**src/rtl/hazard_stall_ctrl_pkg.sv**
```systemverilog
// Shared types and constants for the pipeline hazard/stall controller.
package hazard_stall_ctrl_pkg;

  typedef enum logic [0:0] {
    RUN      = 1'b0,
    MEM_WAIT = 1'b1
  } state_e;

  localparam int REG_ADDR_W = 4;
  localparam int WAIT_CNT_W = 16;

  function automatic logic src_hit(
    input logic [REG_ADDR_W-1:0] src,
    input logic [REG_ADDR_W-1:0] dest,
    input logic                  wb_en
  );
    return wb_en && (src == dest);
  endfunction

endpackage

```
**src/rtl/hazard_stall_ctrl_if.sv**
```systemverilog
// Pipeline-side bundle: decode/exe/mem operand info in, stage freeze/flush controls out.
interface hazard_stall_ctrl_if;
  import hazard_stall_ctrl_pkg::*;

  logic [REG_ADDR_W-1:0] src1;
  logic [REG_ADDR_W-1:0] src2;
  logic                  two_src;
  logic                  src_valid;
  logic [REG_ADDR_W-1:0] exe_dest;
  logic                  exe_wb_en;
  logic                  exe_mem_r_en;
  logic [REG_ADDR_W-1:0] mem_dest;
  logic                  mem_wb_en;
  logic                  fwd_en;
  logic                  branch_taken;
  logic                  mem_req;
  logic                  mem_ready;

  logic                  freeze_pc;
  logic                  freeze_if;
  logic                  flush_if;
  logic                  freeze_id;
  logic                  flush_id;
  logic                  stall_pipe;
  logic                  mem_wait;

  modport master (
    output src1, src2, two_src, src_valid, exe_dest, exe_wb_en, exe_mem_r_en,
           mem_dest, mem_wb_en, fwd_en, branch_taken, mem_req, mem_ready,
    input  freeze_pc, freeze_if, flush_if, freeze_id, flush_id, stall_pipe, mem_wait
  );

  modport slave (
    input  src1, src2, two_src, src_valid, exe_dest, exe_wb_en, exe_mem_r_en,
           mem_dest, mem_wb_en, fwd_en, branch_taken, mem_req, mem_ready,
    output freeze_pc, freeze_if, flush_if, freeze_id, flush_id, stall_pipe, mem_wait
  );

endinterface

```
**src/rtl/hazard_stall_ctrl_sat_counter.sv**
```systemverilog
// Saturating up-counter with synchronous clear taking priority over increment.
module sat_counter #(
  parameter int W = 16
) (
  input  logic         clk,
  input  logic         rst,
  input  logic         inc,
  input  logic         clr,
  output logic [W-1:0] cnt
);

  logic [W-1:0] cnt_r;

  // count register, sticks at all-ones
  always_ff @(posedge clk or negedge rst) begin
    if (!rst) begin
      cnt_r <= {W{1'b0}};
    end else if (clr) begin
      cnt_r <= {W{1'b0}};
    end else if (inc && (cnt_r != {W{1'b1}})) begin
      cnt_r <= cnt_r + {{(W-1){1'b0}}, 1'b1};
    end
  end

  assign cnt = cnt_r;

endmodule

```
**src/rtl/hazard_stall_ctrl.sv**
```systemverilog
// Drives IF/ID freeze/flush and EXE/MEM stall from data hazards, taken branches
// and the data-memory handshake; keeps stall/bubble counters and a timeout flag.
module hazard_stall_ctrl
  import hazard_stall_ctrl_pkg::*;
#(
  parameter int CNT_W    = 16,
  parameter int WAIT_MAX = 255
) (
  input  logic             clk,
  input  logic             rst,
  hazard_stall_ctrl_if.slave pipe,
  input  logic             cnt_clr,
  output logic             mem_timeout,
  output logic [CNT_W-1:0] stall_cnt,
  output logic [CNT_W-1:0] bubble_cnt
);

  localparam logic [WAIT_CNT_W-1:0] WAIT_LIMIT_M1 = WAIT_CNT_W'(WAIT_MAX - 1);

  state_e                state_r;
  state_e                state_nxt_s;
  logic [WAIT_CNT_W-1:0] wait_cnt_r;
  logic                  timeout_r;
  logic                  mem_stall_s;
  logic                  exe_hit_s;
  logic                  mem_hit_s;
  logic                  hazard_s;

  // FSM state register
  always_ff @(posedge clk or negedge rst) begin
    if (!rst) begin
      state_r <= RUN;
    end else begin
      state_r <= state_nxt_s;
    end
  end

  // FSM next-state: enter wait on an unaccepted request, leave on ready
  always_comb begin
    state_nxt_s = state_r;
    case (state_r)
      RUN: begin
        if (pipe.mem_req && !pipe.mem_ready) begin
          state_nxt_s = MEM_WAIT;
        end else begin
          state_nxt_s = RUN;
        end
      end
      MEM_WAIT: begin
        if (pipe.mem_ready) begin
          state_nxt_s = RUN;
        end else begin
          state_nxt_s = MEM_WAIT;
        end
      end
      default: state_nxt_s = RUN;
    endcase
  end

  // operand hazard detection; with forwarding only a load in EXE needs a bubble
  always_comb begin
    exe_hit_s = src_hit(pipe.src1, pipe.exe_dest, pipe.exe_wb_en) ||
                (pipe.two_src && src_hit(pipe.src2, pipe.exe_dest, pipe.exe_wb_en));
    mem_hit_s = src_hit(pipe.src1, pipe.mem_dest, pipe.mem_wb_en) ||
                (pipe.two_src && src_hit(pipe.src2, pipe.mem_dest, pipe.mem_wb_en));
    if (!pipe.src_valid) begin
      hazard_s = 1'b0;
    end else if (pipe.fwd_en) begin
      hazard_s = exe_hit_s && pipe.exe_mem_r_en;
    end else begin
      hazard_s = exe_hit_s || mem_hit_s;
    end
  end

  assign mem_stall_s = (state_r == MEM_WAIT) || (pipe.mem_req && !pipe.mem_ready);

  // FSM outputs: memory stall beats branch flush beats data-hazard bubble
  always_comb begin
    pipe.freeze_pc  = 1'b0;
    pipe.freeze_if  = 1'b0;
    pipe.flush_if   = 1'b0;
    pipe.freeze_id  = 1'b0;
    pipe.flush_id   = 1'b0;
    pipe.stall_pipe = 1'b0;
    pipe.mem_wait   = (state_r == MEM_WAIT);
    if (mem_stall_s) begin
      pipe.freeze_pc  = 1'b1;
      pipe.freeze_if  = 1'b1;
      pipe.freeze_id  = 1'b1;
      pipe.stall_pipe = 1'b1;
    end else if (pipe.branch_taken) begin
      pipe.flush_if = 1'b1;
      pipe.flush_id = 1'b1;
    end else if (hazard_s) begin
      pipe.freeze_pc = 1'b1;
      pipe.freeze_if = 1'b1;
      pipe.flush_id  = 1'b1;
    end else begin
      pipe.freeze_pc = 1'b0;
    end
  end

  // wait length tracking; the timeout flag is sticky and never aborts the wait
  always_ff @(posedge clk or negedge rst) begin
    if (!rst) begin
      wait_cnt_r <= {WAIT_CNT_W{1'b0}};
      timeout_r  <= 1'b0;
    end else begin
      if (state_r == RUN) begin
        wait_cnt_r <= {WAIT_CNT_W{1'b0}};
      end else if (!pipe.mem_ready && (wait_cnt_r != {WAIT_CNT_W{1'b1}})) begin
        wait_cnt_r <= wait_cnt_r + {{(WAIT_CNT_W-1){1'b0}}, 1'b1};
      end
      if ((state_r == MEM_WAIT) && !pipe.mem_ready && (wait_cnt_r >= WAIT_LIMIT_M1)) begin
        timeout_r <= 1'b1;
      end
    end
  end

  assign mem_timeout = timeout_r;

  sat_counter #(.W(CNT_W)) u_stall_cnt (
    .clk (clk),
    .rst (rst),
    .inc (pipe.freeze_pc),
    .clr (cnt_clr),
    .cnt (stall_cnt)
  );

  sat_counter #(.W(CNT_W)) u_bubble_cnt (
    .clk (clk),
    .rst (rst),
    .inc (pipe.flush_id),
    .clr (cnt_clr),
    .cnt (bubble_cnt)
  );

endmodule

```
**src/flat_wrapper.sv**
```systemverilog
// flat-port wrapper written by rule: the top's interface ports become plain ports
module hazard_stall_ctrl_flat import hazard_stall_ctrl_pkg::*;
#(
  parameter int CNT_W    = 16,
  parameter int WAIT_MAX = 255
)
  (clk, rst, cnt_clr, mem_timeout, stall_cnt, bubble_cnt, pipe_src1, pipe_src2, pipe_two_src, pipe_src_valid, pipe_exe_dest, pipe_exe_wb_en, pipe_exe_mem_r_en, pipe_mem_dest, pipe_mem_wb_en, pipe_fwd_en, pipe_branch_taken, pipe_mem_req, pipe_mem_ready, pipe_freeze_pc, pipe_freeze_if, pipe_flush_if, pipe_freeze_id, pipe_flush_id, pipe_stall_pipe, pipe_mem_wait);
  hazard_stall_ctrl_if pipe_i ();
  input  logic clk;
  input  logic rst;
  input  logic cnt_clr;
  output logic mem_timeout;
  output logic [CNT_W-1:0] stall_cnt;
  output logic [CNT_W-1:0] bubble_cnt;
  input wire logic [$bits(pipe_i.src1)-1:0] pipe_src1;
  input wire logic [$bits(pipe_i.src2)-1:0] pipe_src2;
  input wire logic [$bits(pipe_i.two_src)-1:0] pipe_two_src;
  input wire logic [$bits(pipe_i.src_valid)-1:0] pipe_src_valid;
  input wire logic [$bits(pipe_i.exe_dest)-1:0] pipe_exe_dest;
  input wire logic [$bits(pipe_i.exe_wb_en)-1:0] pipe_exe_wb_en;
  input wire logic [$bits(pipe_i.exe_mem_r_en)-1:0] pipe_exe_mem_r_en;
  input wire logic [$bits(pipe_i.mem_dest)-1:0] pipe_mem_dest;
  input wire logic [$bits(pipe_i.mem_wb_en)-1:0] pipe_mem_wb_en;
  input wire logic [$bits(pipe_i.fwd_en)-1:0] pipe_fwd_en;
  input wire logic [$bits(pipe_i.branch_taken)-1:0] pipe_branch_taken;
  input wire logic [$bits(pipe_i.mem_req)-1:0] pipe_mem_req;
  input wire logic [$bits(pipe_i.mem_ready)-1:0] pipe_mem_ready;
  output wire logic [$bits(pipe_i.freeze_pc)-1:0] pipe_freeze_pc;
  output wire logic [$bits(pipe_i.freeze_if)-1:0] pipe_freeze_if;
  output wire logic [$bits(pipe_i.flush_if)-1:0] pipe_flush_if;
  output wire logic [$bits(pipe_i.freeze_id)-1:0] pipe_freeze_id;
  output wire logic [$bits(pipe_i.flush_id)-1:0] pipe_flush_id;
  output wire logic [$bits(pipe_i.stall_pipe)-1:0] pipe_stall_pipe;
  output wire logic [$bits(pipe_i.mem_wait)-1:0] pipe_mem_wait;
  assign pipe_i.src1 = pipe_src1;
  assign pipe_i.src2 = pipe_src2;
  assign pipe_i.two_src = pipe_two_src;
  assign pipe_i.src_valid = pipe_src_valid;
  assign pipe_i.exe_dest = pipe_exe_dest;
  assign pipe_i.exe_wb_en = pipe_exe_wb_en;
  assign pipe_i.exe_mem_r_en = pipe_exe_mem_r_en;
  assign pipe_i.mem_dest = pipe_mem_dest;
  assign pipe_i.mem_wb_en = pipe_mem_wb_en;
  assign pipe_i.fwd_en = pipe_fwd_en;
  assign pipe_i.branch_taken = pipe_branch_taken;
  assign pipe_i.mem_req = pipe_mem_req;
  assign pipe_i.mem_ready = pipe_mem_ready;
  assign pipe_freeze_pc = pipe_i.freeze_pc;
  assign pipe_freeze_if = pipe_i.freeze_if;
  assign pipe_flush_if = pipe_i.flush_if;
  assign pipe_freeze_id = pipe_i.freeze_id;
  assign pipe_flush_id = pipe_i.flush_id;
  assign pipe_stall_pipe = pipe_i.stall_pipe;
  assign pipe_mem_wait = pipe_i.mem_wait;
  hazard_stall_ctrl #(.CNT_W(CNT_W), .WAIT_MAX(WAIT_MAX)) u_core (.clk(clk), .rst(rst), .pipe(pipe_i), .cnt_clr(cnt_clr), .mem_timeout(mem_timeout), .stall_cnt(stall_cnt), .bubble_cnt(bubble_cnt));
endmodule
```
**config.mk**
```make
export PLATFORM = ihp-sg13g2
export DESIGN_NAME = hazard_stall_ctrl_flat
export DESIGN_NICKNAME = d
export VERILOG_FILES = /design/src/rtl/hazard_stall_ctrl_pkg.sv /design/src/rtl/hazard_stall_ctrl_if.sv /design/src/rtl/hazard_stall_ctrl_sat_counter.sv /design/src/rtl/hazard_stall_ctrl.sv /design/src/flat_wrapper.sv
export SDC_FILE = /design/constraint.sdc
export NUM_CORES = 1
export LEC_CHECK = 0
export BUFFER_PORTS_ARGS = -buffer_cell sg13g2_buf_2
export CORE_ASPECT_RATIO = 1.25
export CORE_MARGIN = 17
export CORE_UTILIZATION = 50
export DETAILED_ROUTE_END_ITERATION = 8
export PLACE_DENSITY = 0.75
export REMOVE_ABC_BUFFERS = 1
export SETUP_SLACK_MARGIN = 0.05
export SYNTH_ARGS = -nofsm -noshare
export SYNTH_HDL_FRONTEND = slang
export SYNTH_HIERARCHICAL = 1
export SYNTH_SLANG_ARGS = --single-unit
```
**constraint.sdc**
```tcl
create_clock -name clk -period 4.5 [get_ports clk]
set_clock_uncertainty 0.05 [all_clocks]
set_input_delay 0.9 -clock clk [delete_from_list [all_inputs] [get_ports clk]]
set_output_delay 0.9 -clock clk [all_outputs]
set_load 0.03 [all_outputs]
```
; ---- Word-level counts from Yosys, hierarchy flattened
; Index checks and enable logic that the tools add are counted.
; W data, S select, Z words.
[word_totals]
ff_bits = 50
romBits = 0
ram_bits = 0
n_memories = 0
latchBits = 0
wordCells = 57
[op_classes]
multipliers = 0
div_mod_pow = 0
addsub = 3
n_eq_ne = 8
n_lt_le_gt_ge = 1
n_reduce_logical = 20
n_mux = 19
bitwise_logic = 1
shifts = 0
[op_table]
columns = operator, count
row1 = $mux W16, 6
row2 = $add A16 B1 Y16 const B, 3
row3 = $ne A16 B16 Y1 const B, 3
row4 = $eq A4 B4 Y1, 4
row5 = $ge A16 B8 Y1 const B, 1
row6 = $logic_and A1 B1 Y1, 13
row7 = $mux W1, 12
row8 = $logic_or A1 B1 Y1, 4
row9 = $reduce_bool A2 Y1, 2
row10 = $ne A2 B2 Y1 const B, 1
row11 = $pmux W1 S2, 1
row12 = $logic_not A1 Y1, 1
row13 = $not A1 Y1, 1

; ---- Longest topological paths before layout
; Gate-level depths: netlist of the first run.
[logic_depth]
depth_word = 13
ltp_mapped = 9
ltp_nobuf = 9

; ---- Modules after synthesis
; Netlist of the first run, hierarchy kept.
[by_module_without_submodules]
columns = module, seq_area_each_um2, area_each_um2, instances, cells_per_inst
row1 = sat_counter, 783.8, 1466.0, 2, 89
row2 = hazard_stall_ctrl, 881.8, 2059.3, 1, 133

; ---- Least setup slack after synthesis of the first run
; Ideal clock, no wire load.
[synth_path]
path_type = input to output
from = in pipe_src2[1]
to = out pipe_freeze_pc
path_stages = 6
path_slack_ns = 1.648
t_arrival_ns = 1.902
cell_sequence = xnor2_1 -> nand3_1 -> o21ai_1 -> a22oi_1 -> o21ai_1 -> buf_1
[synth_between]
elab_chain_len = 10
word_cells_on_any_way = 15
classes_between = eq/ne: 2 / mux: 5 / reduce/logical: 8
[synth_lines]
columns = element, line_no
row1 = "start, declared", flat_wrapper.sv:16  ; input wire logic [$bits(pipe_i.src2)-1:0] pipe_src2;
row2 = $eq A4 B4 Y1, hazard_stall_ctrl_pkg.sv:17  ; return wb_en && (src == dest);
row3 = $logic_and A1 B1 Y1, hazard_stall_ctrl_pkg.sv:17
row4 = $logic_and A1 B1 Y1 (on tied branches), "hazard_stall_ctrl.sv:63, hazard_stall_ctrl.sv:65"
row5 = $logic_or A1 B1 Y1 (on tied branches), "hazard_stall_ctrl.sv:62, hazard_stall_ctrl.sv:64"
row6 = $logic_or A1 B1 Y1 or $logic_and A1 B1 Y1 (tied branches), "hazard_stall_ctrl.sv:71, hazard_stall_ctrl.sv:69"
row7 = $mux W1 (*), hazard_stall_ctrl.sv:68  ; end else if (pipe.fwd_en) begin
row8 = $mux W1 (*), hazard_stall_ctrl.sv:66  ; if (!pipe.src_valid) begin
row9 = $mux W1 (*) (3 in a row), --
row10 = "end, declared", flat_wrapper.sv:28  ; output wire logic [$bits(pipe_i.freeze_pc)-1:0] pipe_freeze_pc;
; Every way passes the cells marked *; elsewhere a longest branch is shown, timed or not.

; ---- Worst setup path in the final report of the first run
[layout_path]
from = in pipe_exe_dest[2]
to = out pipe_freeze_pc
[layout_between]
elab_chain_len = 10
word_cells_on_any_way = 13
classes_between = eq/ne: 2 / mux: 5 / reduce/logical: 6
[layout_lines]
columns = element, line_no
row1 = "start, declared", flat_wrapper.sv:19  ; input wire logic [$bits(pipe_i.exe_dest)-1:0] pipe_exe_dest;
row2 = $eq A4 B4 Y1, hazard_stall_ctrl_pkg.sv:17
row3 = $logic_and A1 B1 Y1, hazard_stall_ctrl_pkg.sv:17
row4 = $logic_and A1 B1 Y1, hazard_stall_ctrl.sv:63  ; (pipe.two_src && src_hit(pipe.src2, pipe.exe_dest, pipe.exe_wb_en));
row5 = $logic_or A1 B1 Y1 (*), hazard_stall_ctrl.sv:62  ; exe_hit_s = src_hit(pipe.src1, pipe.exe_dest, pipe.exe_wb_en) ||
row6 = $logic_or A1 B1 Y1 or $logic_and A1 B1 Y1 (tied branches), "hazard_stall_ctrl.sv:71, hazard_stall_ctrl.sv:69"
row7 = $mux W1 (*), hazard_stall_ctrl.sv:68
row8 = $mux W1 (*), hazard_stall_ctrl.sv:66
row9 = $mux W1 (*), hazard_stall_ctrl.sv:94  ; end else if (hazard_s) begin
row10 = $mux W1 (*), hazard_stall_ctrl.sv:91  ; end else if (pipe.branch_taken) begin
row11 = $mux W1 (*), hazard_stall_ctrl.sv:86  ; if (mem_stall_s) begin
; Marked as above.

==> run_results.csv, run 1 <==
group,metric,value,unit
worst_setup_path,r2r_end,"u_core/u_bubble_cnt/cnt[13]",
global_routing,grt_pass1_vias,2446,
timing,finalSetupTns,0,ps
placement,port-buffer-count,67,
worst_setup_path,r2r_setup_slack,2580,ps
detailed_routing,routed_wl,9410,um
logic_synthesis,synth_flop_cell,"dfrbpq_1",
power,ir_drop,0.754,mV
hold_path,hp-class,"flip-flop to flip-flop",
detailed_routing,initialDrtViolationCount,171,
clocking,cts_setup_buffers,0,
power,power_density,145,nW/um2
final_layout,syn_to_final_growth,15.8,%
logic_synthesis,yosys_warnings,6,
timing,rsz0062_at_grt,"no",
clocking,clk_latency,230,ps
job,maxCapViolations,0,
floorplan,initial_core_util,51.3,%
timing,tightest_slew,345,ps
timing,relSlewSlack,86.2,%
floorplan,die_area,18000,um2
hold_path,hp-start,"u_core/u_stall_cnt/cnt[11]",
logic_synthesis,synth_area_per_cell,16.0,um2
global_routing,grt_pass1_wl,15300,um
timing,drv_slew,0,
worst_setup_path,critical_path.max_fanout,7,
worst_setup_path,crit_path_start_kind,"input pin",
timing,setup_viol,0,
clocking,tritoncts,"done",
logic_synthesis,synth_cells,311,
timing,final.period_utilization,63.8,%
worst_setup_path,ff2ff_path_depth,7,
global_routing,antenna_found_initial,0,
clocking,clockBufferDepth,2,
final_layout,diodes,0,
final_layout,fillers,517,
placement,place_hpwl,7430,um
detailed_routing,ant_nets,0,
timing,period_minus_slack,2870,ps
placement,gp_congestion,0.609,
logic_synthesis,synthTopCellsByArea,"dfrbpq_1, a21oi_1, xnor2_1, nor3_1, and4_1",
clocking,cts_resized,0,
logic_synthesis,syn_area,4990,um2
detailed_routing,wl_per_cell,23.6,um
floorplan,rows,29,
logic_synthesis,synth_top_cell_by_area,"dfrbpq_1",
worst_setup_path,required,3550,ps
floorplan,die_x,123,um
final_layout,final_nets,422,
global_routing,grt.overflow.total,0,
logic_synthesis,synth_top_area_share,49.1,%
worst_setup_path,rr_startpoint,"u_core/pipe.mem_wait",
detailed_routing,num_vias,2524,
hold_path,holdPathStages,2,
outcome,outcome,"finished, final reports clean",
power,p_seq_share,72.4,%
floorplan,taps,0,
final_layout,final_util,59.4,%
timing,hold_viol,0,
detailed_routing,vias_per_cell,6.34,
global_routing,grt_max_degree,9,
floorplan,num_io_pins,68,
power,p_leak,273,nW
worst_setup_path,cp-end-kind,"output pin",
clocking,root_buffer,"buf_4",
floorplan,core_area,9730,um2
clocking,htree_levels,3,
power,p_comb_share,6.8,%
final_layout,drive_gt1_share,20.1,%
clocking,clk_pin_slew,50,ps
clocking,cts_buffers,9,
global_routing,globalRouteTotalUtil,7.42,%
floorplan,dieHeight,146,um
timing,fmax,349,MHz
power,internal-power,0.703,mW
hold_path,holdPathEnd,"u_core/u_stall_cnt/cnt[11]",
logic_synthesis,synth_cell_types,27,
power,p_clk_share,20.8,%
worst_setup_path,crit_arrival,1920,ps
detailed_routing,drtPass1Iterations,5,
power,p_sw,0.136,mW
clocking,cts_hold_buf,0,
detailed_routing,post-route-drc-count,0,
logic_synthesis,yosysSeqAreaShare,49.1,%
clocking,cts_sinks,50,
power,swShare,16.2,%
worst_setup_path,crit_type,"input pin to output pin",
logic_synthesis,ys_ff_latch,50,
timing,fanout_violations,0,
-- cells in the mapped netlist (11+ instances only) --
master	count
nor2b_1	12
nand4_1	12
o21ai_1	14
inv_1	23
nand3_1	15
dfrbpq_1	50
and4_1	11
nor2_1	22
nor3_1	26
xnor2_1	21
a21oi_1	44
nand2_1	17
-- final cells by class --
| class | instances | area (um2) | area share [%] |
|---|---|---|---|
| clock buffer | 9 | 131 | 2.26 |
| clock inverter | 6 | 32.7 | 0.565 |
| inverter | 23 | 125 | 2.17 |
| multi-input combinational | 231 | 2350 | 40.6 |
| sequential | 50 | 2450 | 42.4 |
| timing repair buffer | 79 | 695 | 12.0 |
-- how the worst max path moves through the flow --
stage,start,endpoint,slack [ps]
detailed placement,pipe_exe_dest[2],pipe_freeze_pc,1650
CTS,pipe_exe_dest[2],pipe_freeze_pc,1650
global route,pipe_exe_dest[1],pipe_freeze_pc,1480
floorplan,pipe_src2[1],u_core/u_stall_cnt/cnt[13],1540
finish,pipe_exe_dest[2],pipe_freeze_pc,1630
global placement,pipe_exe_dest[1],pipe_freeze_pc,1690
-- cells by family after synthesis --
group	synth area share (%)
buf+inv	3.85
compound gates	11.6
simple gates	27.1
flops	49.1
xor+xnor	7.27
mux	1.09
-- registers in the layout, indices dropped and copies added (netlist names) --
signal and flops:
u_core/mem_timeout 1, u_core/pipe.mem_wait 1, u_core/u_bubble_cnt/cnt 16, u_core/u_stall_cnt/cnt 16, u_core/wait_cnt_r 16
-- placed cells by master, fill, tap and decap left out, types with 14 or more instances in the layout --
cell,instances
buf_2,67
dfrbpq_1,50
a21oi_1,44
inv_1,29
nor3_1,26
nor2_1,22
xnor2_1,21
nand2_1,17
nand3_1,15
o21ai_1,14
-- critical path, stage by stage --
cell,delay (ps)
buf_2,70
xnor2_1,100
nand3_1,100
o21ai_1,130
a22oi_1,110
o21ai_1,310
buf_2,210
-- metal layers --
layer   wire length (um)  up-vias  track usage [%]  part of all wire (%)
Metal1                 -     1305                -                     -
Metal4               276        2                0                   2.9
Metal2              5100     1143             19.5                    54
Metal5                 6        -                0                 0.064
Metal3              4020       74             11.3                    43
-- power by group through the flow --
| stage | Clock [mW] | Combinational (mW) | Sequential, mW |
|---|---|---|---|
| finish | 0.174 | 0.0574 | 0.608 |
| global route | 0.199 | 0.0633 | 0.608 |
| CTS | 0.182 | 0.0580 | 0.608 |
| detailed placement | 0 | 0.0579 | 0.617 |
| global placement | 0 | 0.0563 | 0.616 |
| floorplan | 0 | 0.0223 | 0.620 |
-- through the flow --
stage / setup WS (ps) / instance area (um2) / hold WS, ps / std cells / total power [mW]
4_1_cts: 1650 / 5780 / 255 / 398 / 0.847
6_report: 1630 / 5780 / 250 / 398 / 0.840
3_3_place_gp: 1690 / 5620 / 234 / 383 / 0.673
3_5_place_dp: 1650 / 5620 / 240 / 383 / 0.674
2_1_floorplan: 1540 / 4920 / 226 / 304 / 0.642
5_1_grt: 1480 / 5780 / 282 / 398 / 0.869
Power figures use the tool's default switching activity.
==> run 2: changes to the inputs <==
ABC_AREA = 1   (was unset)
PLACE_DENSITY = 0.74   (was 0.75)
clock period = 2.89 ns   (was 4.5 ns; I/O delays follow)
==> run_results.csv, run 2 <==
group,metric,value,unit
power,p_total,1.37,mW
global_routing,grt_max_degree,9,
logic_synthesis,synth_xor_area_share,2.99,%
placement,port-buffer-count,67,
floorplan,dieHeight,155,um
logic_synthesis,synth_cell_types,25,
timing,hold_viol,0,
final_layout,final-seq-area,2450,um2
floorplan,taps,0,
final_layout,final_common_cell,"nand2_1",
logic_synthesis,synth.top_cells.by_count,"nand2_1, nor2_1, dfrbpq_1, inv_1, nand2_2",
final_layout,multiInputGateArea,2950,um2
logic_synthesis,synth_comb_area_leader,"simple AND/OR/NAND/NOR gates",
logic_synthesis,synth_area_per_cell,13.2,um2
floorplan,num_io_pins,68,
final_layout,syn_to_final_growth,13.8,%
logic_synthesis,synth_top_cell_by_area,"dfrbpq_1",
floorplan,die_area,20200,um2
clocking,htree_levels,3,
worst_setup_path,crit_arrival,1630,ps
power,ir_drop,3.51,mV
clocking,cts_hold_buf,0,
final_layout,final_nets,560,
logic_synthesis,syn_area,5840,um2
timing,relSlewSlack,89.1,%
placement,pre_cts_slack,642,ps
detailed_routing,drtPass1Iterations,5,
logic_synthesis,synthTopCellsByArea,"dfrbpq_1, nand2_1, nand2_2, nor2_1, nor3_1",
timing,finalSetupTns,0,ps
final_layout,fillers,641,
detailed_routing,vias_per_cell,5.72,
timing,fmax,442,MHz
worst_setup_path,crit_path_start_kind,"input pin",
timing,rsz0062_at_grt,"no",
clocking,tritoncts,"done",
worst_setup_path,critical_path.max_fanout,5,
worst_setup_path,required,2260,ps
timing,tightest_slew,274,ps
detailed_routing,wl_metal2,6100,um
final_layout,mostFrequentLayoutCells,"nand2_1, buf_2, nor2_1, inv_1, dfrbpq_1",
timing,drv_slew,0,
detailed_routing,initialDrtViolationCount,152,
floorplan,core_area,11200,um2
detailed_routing,ant_nets,0,
power,power_density,206,nW/um2
worst_setup_path,cp-end-kind,"output pin",
detailed_routing,wl_metal3,4220,um
placement,place_area,6480,um2
timing,setup_viol,0,
timing,fin_ws,629,ps
detailed_routing,wl_metal4,318,um
global_routing,grt.overflow.total,0,
power,p_sw,0.254,mW
timing,period_minus_slack,2260,ps
global_routing,globalRouteTotalUtil,7.58,%
hold_path,holdPathStages,1,
detailed_routing,num_vias,3068,
clocking,clockBufferDepth,2,
global_routing,grt_pass1_wl,18000,um
power,swShare,18.6,%
final_layout,diodes,0,
power,internal-power,1.12,mW
logic_synthesis,synth_mux_area_share,0,%
job,maxCapViolations,0,
global_routing,antenna_found_initial,0,
timing,final.period_utilization,78.2,%
clocking,cts_sinks,50,
logic_synthesis,synth_cells,442,
final_layout,final_util,59.0,%
clocking,cts_resized,0,
floorplan,rows,31,
logic_synthesis,synth_top_area_share,42.0,%
global_routing,grt_pass1_vias,3027,
power,p_leak,314,nW
floorplan,die_x,131,um
hold_path,hp-class,"flip-flop to flip-flop",
power,p_seq_share,70.1,%
logic_synthesis,yosys.area_share.simple,44.9,%
final_layout,final_area,6640,um2
final_layout,drive_gt1_share,24.1,%
floorplan,initial_core_util,51.9,%
detailed_routing,post-route-drc-count,0,
logic_synthesis,synth_most_common_cell,"nand2_1",
logic_synthesis,ys_ff_latch,50,
timing,fanout_violations,0,
clocking,clk_pin_slew,50,ps
power,p_comb_share,9.9,%
clocking,clk_latency,230,ps
power,p_clk_share,20.0,%
logic_synthesis,synth_flop_cell,"dfrbpq_1",
clocking,root_buffer,"buf_4",
logic_synthesis,yosysSeqAreaShare,42.0,%
worst_setup_path,crit_type,"input pin to output pin",
detailed_routing,wl_per_cell,19.8,um
worst_setup_path,ff2ff_path_depth,12,
detailed_routing,routed_wl,10600,um
outcome,outcome,"finished, final reports clean",
logic_synthesis,synth_compound_area_share,2.70,%
placement,gp_congestion,0.547,
logic_synthesis,yosys_warnings,6,
clocking,cts_buffers,9,
placement,place_hpwl,8650,um
clocking,cts_setup_buffers,0,
==> run 2: worst max-delay path, stage by stage <==
cell,delay [ps]
buf_2,70
inv_1,40
nor2_1,40
nor3_1,110
nand4_1,110
a21oi_1,90
nand2b_1,80
nand2_1,100
a21oi_1,230
buf_2,180
==> run 2: power groups by stage <==
stage | Clock (mW) | Combinational (mW) | Sequential [mW]
global placement | 0 | 0.134 | 0.973
detailed placement | 0 | 0.137 | 0.974
floorplan | 0 | 0.0605 | 0.981
finish | 0.274 | 0.136 | 0.960
CTS | 0.281 | 0.137 | 0.960
global route | 0.304 | 0.151 | 0.960
==> run 2: metrics by stage <==
step / hold slack [ps] / std cells
2_1_floorplan: 236 / 427
3_3_place_gp: 222 / 521
3_5_place_dp: 227 / 521
4_1_cts: 241 / 536
5_1_grt: 258 / 536
6_report: 239 / 536
==> run 2: cells by family (layout without fill, tap and decap cells) <==
group                  count (synthesis)  after routing
AO/OA/AOI/OAI                         16             16
XOR/XNOR                              12             12
buffers and inverters                 65            159
flip-flops                            50             50
AND/OR/NAND/NOR                      299            299
==> run 2: cell type report <==
cell class | count | area share, %
Clock buffer | 9 | 1.97
Clock inverter | 6 | 0.492
Inverter | 50 | 4.10
Multi-Input combinational cell | 327 | 44.5
Sequential cell | 50 | 36.9
Timing Repair Buffer | 94 | 12.1
==> run 2: final timing paths <==
check / start / endpoint / slack [ps]
max in group asynchronous: rst / u_core/pipe.mem_wait / 1650
min in group asynchronous: rst / u_core/u_bubble_cnt/cnt[11] / 490
worst max register to register: u_core/u_stall_cnt/cnt[0] / u_core/u_stall_cnt/cnt[1] / 680
worst max-delay path: pipe_src2[2] / pipe_freeze_pc / 630
worst min-delay path: u_core/mem_timeout / u_core/mem_timeout / 240
worst min register to register: u_core/mem_timeout / u_core/mem_timeout / 240
==> run 2: layer usage <==
layer   share of wire, %  up-vias  global-route usage [%]
Metal1                 -     1643                       -
Metal2                57     1338                    21.5
Metal3                40       87                    10.4
Metal4               3.0        0                       0
Metal5                 0        -                       0
==> run 3: changes to the inputs <==
clock period = 2.34 ns   (was 2.89 ns; I/O delays follow)
==> run_results.csv, run 3 (synthesis results as in run 2) <==
group,metric,value,unit
detailed_routing,initialDrtViolationCount,146,
timing,final.period_utilization,87.4,%
clocking,clk_pin_slew,50,ps
worst_setup_path,cp-end-kind,"output pin",
placement,port-buffer-count,67,
detailed_routing,vias_per_cell,5.76,
hold_path,hp-class,"flip-flop to flip-flop",
detailed_routing,routed_wl,10700,um
timing,fanout_violations,0,
detailed_routing,wl_per_cell,20.0,um
worst_setup_path,crit_type,"input pin to output pin",
hold_path,holdPathStages,1,
clocking,clk_latency,240,ps
clocking,cts_sinks,50,
placement,place_area,6480,um2
job,maxCapViolations,0,
final_layout,diodes,0,
placement,gp_congestion,0.546,
worst_setup_path,timing.critical_path.cells,"buf_2 -> inv_1 -> nor2_1 -> nor3_1 -> nand4_1 -> a21oi_1 -> nand2b_1 -> nand2_1 -> a21oi_1 -> buf_2",
final_layout,drive_gt1_share,24.4,%
detailed_routing,post-route-drc-count,0,
floorplan,die_x,131,um
global_routing,grt.overflow.total,0,
worst_setup_path,crit_arrival,1530,ps
clocking,htree_levels,3,
final_layout,syn_to_final_growth,13.9,%
timing,tightest_slew,268,ps
timing,hold_viol,0,
power,ir_drop,6.17,mV
final_layout,final_area,6650,um2
detailed_routing,drtPass1Iterations,4,
placement,place_hpwl,8610,um
clocking,cts_buffers,9,
worst_setup_path,crit_slowest_cell,"a21oi_1",
global_routing,globalRouteTotalUtil,7.76,%
timing,rsz0062_at_grt,"no",
worst_setup_path,critical_path.max_fanout,5,
timing,period_minus_slack,2050,ps
worst_setup_path,crit_path_max_incr_delay,250,ps
final_layout,fillers,637,
worst_setup_path,required,1820,ps
global_routing,grt_max_degree,9,
clocking,root_buffer,"buf_4",
floorplan,dieHeight,155,um
clocking,cts_setup_buffers,0,
global_routing,grt_pass1_vias,3052,
floorplan,taps,0,
clocking,cts_resized,0,
clocking,tritoncts,"done",
global_routing,antenna_found_initial,0,
floorplan,num_io_pins,68,
final_layout,final_common_cell,"nand2_1",
timing,finalSetupTns,0,ps
outcome,outcome,"finished, final reports clean",
worst_setup_path,ff2ff_path_depth,12,
floorplan,initial_core_util,51.9,%
clocking,clockBufferDepth,2,
global_routing,grt_pass1_wl,18200,um
detailed_routing,ant_nets,0,
floorplan,core_area,11200,um2
final_layout,mostFrequentLayoutCells,"nand2_1, buf_2, nor2_1, inv_1, dfrbpq_1",
floorplan,die_area,20200,um2
timing,drv_slew,0,
final_layout,final_nets,560,
worst_setup_path,crit_path_start_kind,"input pin",
power,p_leak,314,nW
timing,relSlewSlack,89.3,%
power,power_density,255,nW/um2
floorplan,rows,31,
clocking,cts_hold_buf,0,
detailed_routing,num_vias,3090,
timing,fmax,489,MHz
timing,setup_viol,0,
[run 3: cell types whose count changed in the layout (fill, tap and decap cells not counted)]
cell   before  now
buf_2      67   69
buf_1      27   25
[run 3: power breakdown]
group	internal (mW)	switching (mW)	total [mW]
sequential	1.17	0.0141	1.19
combinational	0.0567	0.112	0.168
clock	0.150	0.192	0.342
[run 3: critical path, delay by kind of cell]
kind	cells	cell delay, ps
AND/OR/NAND/NOR	5	420
AO/OA/AOI/OAI	2	340
buffers and inverters	3	300
[run 3: final timing paths]
check	start	to	slack, ps
hold reg to reg	u_core/mem_timeout	u_core/mem_timeout	240
setup reg to reg	u_core/u_bubble_cnt/cnt[0]	u_core/u_bubble_cnt/cnt[4]	320
hold / removal	u_core/mem_timeout	u_core/mem_timeout	240
max in group asynchronous	rst	u_core/wait_cnt_r[1]	1310
setup / recovery	pipe_mem_dest[1]	pipe_freeze_if	290
min in group asynchronous	rst	u_core/u_bubble_cnt/cnt[8]	400
[run 3: layout make-up]
cell class,count,area [um2],area share (%)
flip-flops and latches,50,2450,36.9
clock inverters,6,32.7,0.491
clock buffers,9,131,1.97
multi-input cells,327,2950,44.4
repair buffers,94,807,12.1
inverters,50,272,4.10
[run 3: per-layer routing]
layer | vias to the layer above | track usage, % | routed length (um)
Metal5 | - | 0 | 0
Metal4 | 0 | 0.0237 | 267
Metal3 | 70 | 10.6 | 4410
Metal2 | 1380 | 22.0 | 6060
Metal1 | 1640 | - | -
[run 3: through the flow]
step / utilization, % / setup slack (ps) / std cells / hold slack [ps] / total power, mW
after floorplan: - / 35.3 / 427 / 236 / 1.29
after global placement: 57.6 / 344 / 521 / 222 / 1.37
after detailed placement: 57.6 / 308 / 521 / 228 / 1.37
after CTS: 59.1 / 305 / 536 / 243 / 1.71
after global routing: 59.1 / 72.8 / 536 / 259 / 1.75
final: 59.1 / 295 / 536 / 243 / 1.70
